===== config.mk =====
export PLATFORM = ihp-sg13g2
export DESIGN_NAME = axi_lite_driver
export DESIGN_NICKNAME = d
export VERILOG_FILES = /design/src/rtl/axi_lite_driver.sv
export SDC_FILE = /design/constraint.sdc
export NUM_CORES = 1
export LEC_CHECK = 0
export BUFFER_PORTS_ARGS = -buffer_cell sg13g2_buf_2
export CORE_MARGIN = 25
export CORE_UTILIZATION = 40
export CTS_BUF_LIST = sg13g2_buf_4
export DETAILED_ROUTE_END_ITERATION = 8
export PLACE_DENSITY = 0.68
export SYNTH_ARGS = -nofsm -noshare
export SYNTH_HDL_FRONTEND = slang
export SYNTH_SLANG_ARGS = --single-unit
export TNS_END_PERCENT = 100

===== constraint.sdc =====
create_clock -name clk_i -period 1.65 [get_ports clk_i]
set_input_delay 0.33 -clock clk_i [delete_from_list [all_inputs] [get_ports clk_i]]
set_output_delay 0.33 -clock clk_i [all_outputs]
set_load 0.01 [all_outputs]

===== src/rtl/axi_lite_driver.sv =====
// AXI4-Lite master that runs one write or read-with-expect at a time and flags response/data mismatches.
// Optional watchdog (sticky timeout_o, parameter TIMEOUT) is enabled with `define AXI_LITE_DRIVER_TIMEOUT_EN.
//   state   | meaning
//   IDLE    | waiting for a command, cmd_ready_o high
//   WR_REQ  | AW and W offered, each dropped after its own handshake
//   WR_RSP  | waiting for B
//   RD_REQ  | AR offered
//   RD_RSP  | waiting for R
//   REPORT  | one-cycle result pulse
module axi_lite_driver #(
    parameter int AW = 32,
    parameter int DW = 32
`ifdef AXI_LITE_DRIVER_TIMEOUT_EN
    , parameter int TIMEOUT = 1024
`endif
) (
    input  logic            clk_i,
    input  logic            rst_i,

    input  logic            cmd_valid_i,
    output logic            cmd_ready_o,
    input  logic            cmd_write_i,
    input  logic [AW-1:0]   cmd_addr_i,
    input  logic [DW-1:0]   cmd_wdata_i,
    input  logic [1:0]      cmd_exp_resp_i,
    input  logic            cmd_chk_data_i,
    input  logic [DW-1:0]   cmd_exp_data_i,

    output logic            rsp_valid_o,
    output logic [1:0]      rsp_resp_o,
    output logic [DW-1:0]   rsp_rdata_o,
    output logic            rsp_err_o,
    output logic [15:0]     err_cnt_o,
`ifdef AXI_LITE_DRIVER_TIMEOUT_EN
    output logic            timeout_o,
`endif

    output logic [AW-1:0]   aw_addr_o,
    output logic            aw_valid_o,
    input  logic            aw_ready_i,
    output logic [DW-1:0]   w_data_o,
    output logic [DW/8-1:0] w_strb_o,
    output logic            w_valid_o,
    input  logic            w_ready_i,
    input  logic [1:0]      b_resp_i,
    input  logic            b_valid_i,
    output logic            b_ready_o,
    output logic [AW-1:0]   ar_addr_o,
    output logic            ar_valid_o,
    input  logic            ar_ready_i,
    input  logic [DW-1:0]   r_data_i,
    input  logic [1:0]      r_resp_i,
    input  logic            r_valid_i,
    output logic            r_ready_o
);

    typedef enum logic [2:0] {
        ST_IDLE   = 3'd0,
        ST_WR_REQ = 3'd1,
        ST_WR_RSP = 3'd2,
        ST_RD_REQ = 3'd3,
        ST_RD_RSP = 3'd4,
        ST_REPORT = 3'd5
    } state_t;

    state_t          r_state;
    state_t          w_state_nxt;

    logic [AW-1:0]   r_addr;
    logic [DW-1:0]   r_wdata;
    logic [1:0]      r_exp_resp;
    logic            r_chk_data;
    logic [DW-1:0]   r_exp_data;

    logic            r_aw_done;
    logic            r_w_done;
    logic            r_aw_valid;
    logic            r_w_valid;
    logic            r_b_ready;
    logic            r_ar_valid;
    logic            r_r_ready;

    logic            r_rsp_valid;
    logic [1:0]      r_rsp_resp;
    logic [DW-1:0]   r_rsp_rdata;
    logic            r_rsp_err;
    logic [15:0]     r_err_cnt;

    logic            w_aw_done_nxt;
    logic            w_w_done_nxt;
    logic            w_cmd_acc;
    logic            w_b_hs;
    logic            w_r_hs;
    logic            w_wr_err;
    logic            w_rd_err;
    logic            w_err;

    always_comb begin
        w_state_nxt   = r_state;
        w_aw_done_nxt = r_aw_done;
        w_w_done_nxt  = r_w_done;
        w_cmd_acc     = 1'b0;
        w_b_hs        = 1'b0;
        w_r_hs        = 1'b0;
        case (r_state)
            ST_IDLE: begin
                if (cmd_valid_i) begin
                    w_cmd_acc     = 1'b1;
                    w_aw_done_nxt = 1'b0;
                    w_w_done_nxt  = 1'b0;
                    w_state_nxt   = cmd_write_i ? ST_WR_REQ : ST_RD_REQ;
                end
            end
            ST_WR_REQ: begin
                w_aw_done_nxt = r_aw_done | (r_aw_valid & aw_ready_i);
                w_w_done_nxt  = r_w_done  | (r_w_valid  & w_ready_i);
                if (w_aw_done_nxt && w_w_done_nxt) begin
                    w_state_nxt = ST_WR_RSP;
                end
            end
            ST_WR_RSP: begin
                if (r_b_ready && b_valid_i) begin
                    w_b_hs      = 1'b1;
                    w_state_nxt = ST_REPORT;
                end
            end
            ST_RD_REQ: begin
                if (r_ar_valid && ar_ready_i) begin
                    w_state_nxt = ST_RD_RSP;
                end
            end
            ST_RD_RSP: begin
                if (r_r_ready && r_valid_i) begin
                    w_r_hs      = 1'b1;
                    w_state_nxt = ST_REPORT;
                end
            end
            ST_REPORT: w_state_nxt = ST_IDLE;
            default:   w_state_nxt = ST_IDLE;
        endcase
    end

    assign w_wr_err = (b_resp_i != r_exp_resp);
    assign w_rd_err = (r_resp_i != r_exp_resp) | (r_chk_data & (r_data_i != r_exp_data));
    assign w_err    = w_b_hs ? w_wr_err : w_rd_err;

    // AXI controls are registered from the next state, so no valid ever follows a ready combinationally.
    always_ff @(posedge clk_i) begin
        if (rst_i) begin
            r_state     <= ST_IDLE;
            r_addr      <= '0;
            r_wdata     <= '0;
            r_exp_resp  <= 2'b00;
            r_chk_data  <= 1'b0;
            r_exp_data  <= '0;
            r_aw_done   <= 1'b0;
            r_w_done    <= 1'b0;
            r_aw_valid  <= 1'b0;
            r_w_valid   <= 1'b0;
            r_b_ready   <= 1'b0;
            r_ar_valid  <= 1'b0;
            r_r_ready   <= 1'b0;
            r_rsp_valid <= 1'b0;
            r_rsp_resp  <= 2'b00;
            r_rsp_rdata <= '0;
            r_rsp_err   <= 1'b0;
            r_err_cnt   <= 16'd0;
        end else begin
            r_state     <= w_state_nxt;
            r_aw_done   <= w_aw_done_nxt;
            r_w_done    <= w_w_done_nxt;
            r_aw_valid  <= (w_state_nxt == ST_WR_REQ) & ~w_aw_done_nxt;
            r_w_valid   <= (w_state_nxt == ST_WR_REQ) & ~w_w_done_nxt;
            r_b_ready   <= (w_state_nxt == ST_WR_RSP);
            r_ar_valid  <= (w_state_nxt == ST_RD_REQ);
            r_r_ready   <= (w_state_nxt == ST_RD_RSP);
            r_rsp_valid <= (w_state_nxt == ST_REPORT);
            if (w_cmd_acc) begin
                r_addr     <= cmd_addr_i;
                r_wdata    <= cmd_wdata_i;
                r_exp_resp <= cmd_exp_resp_i;
                r_chk_data <= cmd_chk_data_i;
                r_exp_data <= cmd_exp_data_i;
            end
            if (w_b_hs || w_r_hs) begin
                r_rsp_resp  <= w_b_hs ? b_resp_i : r_resp_i;
                r_rsp_rdata <= w_b_hs ? '0 : r_data_i;
                r_rsp_err   <= w_err;
                if (w_err && (r_err_cnt != 16'hFFFF)) begin
                    r_err_cnt <= r_err_cnt + 16'd1;
                end
            end
        end
    end

`ifdef AXI_LITE_DRIVER_TIMEOUT_EN
    localparam int CW = $clog2(TIMEOUT + 1);

    logic [CW-1:0] r_to_cnt;
    logic          r_timeout;

    // Down-counter reloaded on every state change; reaching terminal count only raises the flag.
    always_ff @(posedge clk_i) begin
        if (rst_i) begin
            r_to_cnt  <= '0;
            r_timeout <= 1'b0;
        end else if (w_state_nxt != r_state) begin
            r_to_cnt <= CW'(TIMEOUT);
        end else if ((r_state != ST_IDLE) && (r_to_cnt != '0)) begin
            r_to_cnt <= r_to_cnt - CW'(1);
            if (r_to_cnt == CW'(1)) begin
                r_timeout <= 1'b1;
            end
        end
    end

    assign timeout_o = r_timeout;
`endif

    assign cmd_ready_o = (r_state == ST_IDLE);
    assign aw_addr_o   = r_addr;
    assign aw_valid_o  = r_aw_valid;
    assign w_data_o    = r_wdata;
    assign w_strb_o    = '1;
    assign w_valid_o   = r_w_valid;
    assign b_ready_o   = r_b_ready;
    assign ar_addr_o   = r_addr;
    assign ar_valid_o  = r_ar_valid;
    assign r_ready_o   = r_r_ready;
    assign rsp_valid_o = r_rsp_valid;
    assign rsp_resp_o  = r_rsp_resp;
    assign rsp_rdata_o = r_rsp_rdata;
    assign rsp_err_o   = r_rsp_err;
    assign err_cnt_o   = r_err_cnt;

endmodule


* Word level (Yosys, flattened, before mapping) *
Cells that the tools add are included.

operators by class
  add/sub/neg operators = 1
  equal/unequal tests = 13
  multiplexer cells = 20
  bitwise logic cells = 10
  reduce and logical (&&, ||, !) cells = 8

operators with widths
  kind                   count
  $mux 32                1
  $ne 32x32->1           1
  $add 16x1->16 const B  1
  $ne 16x16->1 const B   1
  $mux 3                 5
  $pmux 3 s5             1
  $eq 3x2->1 const B     4
  $eq 3x3->1 const B     3
  $mux 1                 9
  $eq 3x1->1 const B     2
  $and 1x1->1            5
  $logic_and 1x1->1      5
  $mux 2                 2
  $ne 2x2->1             2
  $pmux 1 s2             2
  $logic_not 3->1        1
  $or 1x1->1             3
  $not 1->1              2
  $reduce_and 2->1       1
  $logic_or 1x1->1       1

storage, ports and cells
  register bits = 161
  output and inout bits = 158

* Longest topological paths before layout *
  word-level depth = 7
  depth in mapped cells = 10
  depth with buffers taken out = 6

* Worst setup path before layout *
OpenSTA, ideal clock, no wires.

  path kind = input to register
  from = input r_data_i[0]
  to = register r_err_cnt[2], in the netlist err_cnt_o[2]
  setup time = 0.118 ns
  data arrival time = 1.302 ns
  slack = 0.229 ns
  stages = 7
  path through = xor2_1 -> nor4_1 -> nand4_1 -> buf_8 -> o21ai_1 -> a21oi_1 -> mux2_1

between the ends
  cells in the longest elaborated chain, start to end = 6

RTL lines
  what                               RTL line  RTL
  start: declaration                 51        input logic [DW-1:0] r_data_i,
  $ne 32x32->1                       144       assign w_rd_err = (r_resp_i != r_exp_resp) | (r_chk_data & (r_data_i != r_exp_data));
  $and 1x1->1                        144
  $or 1x1->1                         144
  $mux 1                             145       assign w_err = w_b_hs ? w_wr_err : w_rd_err;
  $logic_and 1x1->1                  189       if (w_err && (r_err_cnt != 16'hFFFF)) begin
  $reduce_and 2->1 (no source line)  n/a
  end signal: assignment             190       r_err_cnt <= r_err_cnt + 16'd1;
  end: declaration                   87        logic [15:0] r_err_cnt;

No other way between the ends.
A chain may end at the register's enable or synchronous reset.

* Worst setup path after layout *
  from = register r_exp_data[0]
  to = register r_err_cnt[4], in the netlist err_cnt_o[4]

between the ends
  cells in the longest elaborated chain, start to end = 6

RTL lines
  what                               RTL line  RTL
  start: declaration                 73        logic [DW-1:0] r_exp_data;
  start signal: assignment           183       r_exp_data <= cmd_exp_data_i;
  $ne 32x32->1                       144
  $and 1x1->1                        144
  $or 1x1->1                         144
  $mux 1                             145
  $logic_and 1x1->1                  189
  $reduce_and 2->1 (no source line)  n/a

No other way between the ends.

==> run summary <==
The post-route non-filler standard cell count was 1364; the pin slew with the least headroom to its limit was 0.307 ns. Once placement completed, the tool counted placed cells totaling 1314. Among all cell types in the netlist, the one instantiated most often is sg13g2_nand2_1. Top flip-flop cell by instance count after synthesis: sg13g2_dfrbpq_1. Register bit count reported by yosys: 161. 0 antenna diodes ended up in the layout.

The largest single stage delay on the critical path is 0.20 ns. The max-fanout violation count came out at 1. The fraction of the cycle the final worst path needs came out at 0.933.

The startpoint identified for the worst hold timing path is cmd_wdata_i[2]. The maximum VDD drop came out at 10.9 mV. The sequential-to-total area share from yosys stat came out at 0.562. CTS placed an instance of sg13g2_buf_4 at the clock tree root.

Overall power consumption after layout is estimated at 8.54 mW. Measured along the y axis, the die boundary spans 237 µm. For the count of final hold-check violations, the log shows 0. The tool flagged a number of max-cap violations equal to 0. In this run the worst setup path begins at r_exp_data[0]. The maximum frequency from static timing analysis is 650 MHz, and the number of sinks driven by the clock tree is 161.

The share of post-route cells with drive strength above 1 was 0.276. The signal on the critical path passes through xor2_1 -> nor4_2 -> buf_1 -> nand4_1 -> buf_4 -> o21ai_1 -> buf_2 -> a21oi_1 -> mux2_1. The run gives 54300 µm as the first-pass GRT wire length.

The global routing usage summed across all routing layers is 0.0867. The floorplan step defined a core boundary enclosing 34600 µm². Across all setup checks in the final design, the least slack found is 0.111 ns. The layout overhead on the synthesized area came out at 32.9%.

The final setup skew was 0.0115 ns; the iteration-0 DRC count of the detailed router was 404. Via count of the first global-routing pass: 7457. Cell family with the largest share of critical-path delay: buffers and inverters. The startpoint identified for the worst register-to-register timing path is r_exp_data[0].

The initial antenna violation count came out at 0. The run finished, with violations left. Count of pins over their slew limit: 0.

Entering global routing, the biggest net connects 17 pins. In this run the mean area of a mapped cell was 16.5 µm². For the worst setup timing slack at the placement stage, the log shows -0.175 ns. Setup violations remaining at the end of the flow were counted as 0. For the worst setup path, the data arrival time is 1.81 ns. The antenna violation net count after detailed routing is 0.

Global routing finished with a remaining overflow of 0. The endpoint identified for the worst register-to-register timing path is err_cnt_o[4]. The worst slew slack as a fraction of its limit was 0.878. TritonCTS built the clock tree.

The die is 237 µm wide. After layout, the minimum clock period comes to 1.54 ns. The number of buffers inserted during clock tree synthesis came out at 49. Critical path class: register to register. The count of buffer and inverter cells on the critical path was 3. Input and output buffers added on the ports amount to 297.

STA classifies the critical path endpoint as a register. The pre-antenna-repair detailed-routing pass consisted of 4 iterations. Using the TritonRoute via totals, the vias-per-cell ratio works out to 5.11. The clock reaches the later pin of the worst-skew pair after 0.39 ns. For the worst path required time, the log shows 1.92 ns. The share of the synthesized area in the top cell type came out at 0.562. For the number of warnings issued by yosys, the log shows 1.

For hold timing, the worst endpoint is w_data_o[2]. The longest clock path from root to sink contains 3 buffers. Among all stages on the critical path, the largest delay is contributed by sg13g2_dfrbpq_1. The tools report the number of cells produced by synthesis as 852.

The tools report the half-perimeter wire length of the detailed placement result as 30900 µm. The tightest min-delay check is of the primary input to register type. The worst setup path is launched from a register.

For this design the top-level I/O count stands at 302. Setup repair after global routing left no endpoint under its margin. The tools report the post-detailed-route DRC marker count as 0. Worst hold path cell count: 3.

The checks that failed: max-fanout violations. The effective utilization at floorplan was 0.406. By count the netlist is led by sg13g2_nand2_1 (247), sg13g2_dfrbpq_1 (161), sg13g2_a21oi_1 (138). Clock-pin slew was measured on the worst setup and hold paths at 0.05 ns. After synthesis, the cell types taking the most area are sg13g2_dfrbpq_1 (56%), sg13g2_nand2_1 (13%), sg13g2_a21oi_1 (8.9%). At the end of routability-driven placement, the weighted congestion stood at 0.598. For this floorplan the total number of well-tap instances is 0. The final layout contains routed wiring with a total length of 37100 µm.

The synthesized netlist contains 34 unique library cells. The total of hold buffers inserted after clock tree synthesis was 0. After detailed routing, the average wire length per cell comes to 27.2 µm. The power density relative to cell area was 458 nW/µm²; the largest driver fanout on the critical path was 6. The worst register-to-register path has a depth of 9. The logs give 1509 for the final net count and 56300 µm² for the overall die area.

Row generation in the floorplan step produced 49 rows. The logs give 5 for the H-tree depth reported by CTS and 1080 nW for the leakage power of the design. The synthesized design spends more area on one cell type than any other, namely sg13g2_dfrbpq_1.

The worst register-to-register path has a setup slack of 0.11 ns. In this run the cell area of the synthesized design comes to 14000 µm². Detailed routing inserted a total of 6975 vias.
## cell type report
cell class	count	area, µm²
Fill cell	1979	15900
Sequential cell	161	7890
Multi-Input combinational cell	588	5320
Timing Repair Buffer	393	3490
Tie cell	165	1200
Clock buffer	49	711
Inverter	7	38.1
Clock inverter	1	5.44
## routing by layer
layer | up-vias | GRT usage | routed length, µm
Metal5 | - | 0 | 25
Metal4 | 4 | 0 | 506
Metal3 | 76 | 0.148 | 17500
Metal2 | 3106 | 0.204 | 19000
Metal1 | 3789 | - | -
## cell usage in the layout (no fill, tap or decap)
master and count:
sg13g2_a21oi_2 2, sg13g2_o21ai_1 12, sg13g2_xnor2_1 2, sg13g2_nor3_1 8, sg13g2_buf_1 75, sg13g2_a221oi_1 2, sg13g2_nor2b_1 12, sg13g2_nor2_2 3
sg13g2_nor4_2 4, sg13g2_and2_1 6, sg13g2_nand4_1 10, sg13g2_xor2_1 34, sg13g2_nor4_1 11, sg13g2_nand3_1 14, sg13g2_buf_2 311, sg13g2_a22oi_1 18
sg13g2_or2_1 3, sg13g2_a21oi_1 138, sg13g2_mux2_1 9, sg13g2_dfrbpq_1 161, sg13g2_or4_1 1, sg13g2_buf_4 54, sg13g2_buf_8 2, sg13g2_and4_1 3
sg13g2_nand2_1 247, sg13g2_inv_1 8, sg13g2_nand3b_1 2, sg13g2_nand2_2 1, sg13g2_and3_1 6, sg13g2_nand2b_1 2, sg13g2_tiehi 165, sg13g2_a21o_1 5
sg13g2_nor2_1 33
## worst reg2reg max path: stages, from the launching register on
cell and delay (ns):
sg13g2_dfrbpq_1 0.20, sg13g2_xor2_1 0.12, sg13g2_nor4_2 0.19, sg13g2_buf_1 0.11, sg13g2_nand4_1 0.18, sg13g2_buf_4 0.15, sg13g2_o21ai_1 0.11, sg13g2_buf_2 0.13
sg13g2_a21oi_1 0.09, sg13g2_mux2_1 0.15
## worst max-delay path by stage
stage,slack [ns],endpoint,cells past startpoint
2_1_floorplan,0.23,err_cnt_o[2],7
3_3_place_gp,-0.15,err_cnt_o[3],10
3_5_place_dp,-0.17,err_cnt_o[4],10
4_1_cts,0.008,err_cnt_o[4],9
5_1_grt,0.003,err_cnt_o[4],9
6_report,0.11,err_cnt_o[4],9
## kinds of logic (layout without fill, tap and decap cells)
family / Yosys count / in the layout / share of synthesized area
xor+xnor: 36 / 36 / 0.0373
compound gates: 177 / 177 / 0.120
simple gates: 366 / 366 / 0.209
buf+inv: 102 / 450 / 0.0592
flops: 161 / 161 / 0.562
mux: 9 / 9 / 0.0116
other cells: 1 / 165 / 0.000517
## repair_timing
action	CTS	global route
gates resized for setup	0	2
setup buffers	0	0
endpoints found under the setup margin	0	11
## sequential cells by signal, summed over array words and instances, names as in the netlist
signal,cells
aw_valid_o,1
ar_addr_o,32
w_data_o,32
rsp_rdata_o,32
rsp_err_o,1
ar_valid_o,1
r_exp_data,32
err_cnt_o,16
r_chk_data,1
r_w_done,1
r_aw_done,1
r_exp_resp,2
r_state,3
rsp_valid_o,1
w_valid_o,1
b_ready_o,1
r_ready_o,1
rsp_resp_o,2
## stage by stage
stage | hold slack (ns) | util | cell area, µm² | setup TNS, ns
5_1_grt | 0.0453 | 0.539 | 18600 | 0
2_1_floorplan | 0.287 | - | 15200 | 0
4_1_cts | 0.0742 | 0.539 | 18600 | 0
3_3_place_gp | 0.285 | 0.518 | 17900 | -1.63
3_5_place_dp | 0.290 | 0.518 | 17900 | -1.54
6_report | 0.103 | 0.539 | 18600 | 0
## report_power, final
group / internal (mW) / switching (mW) / total [mW]
logic: 0.374 / 0.495 / 0.869
clock network: 1.09 / 0.978 / 2.07
registers: 5.52 / 0.0848 / 5.61
No activity file was read; power rests on OpenSTA's default activity.
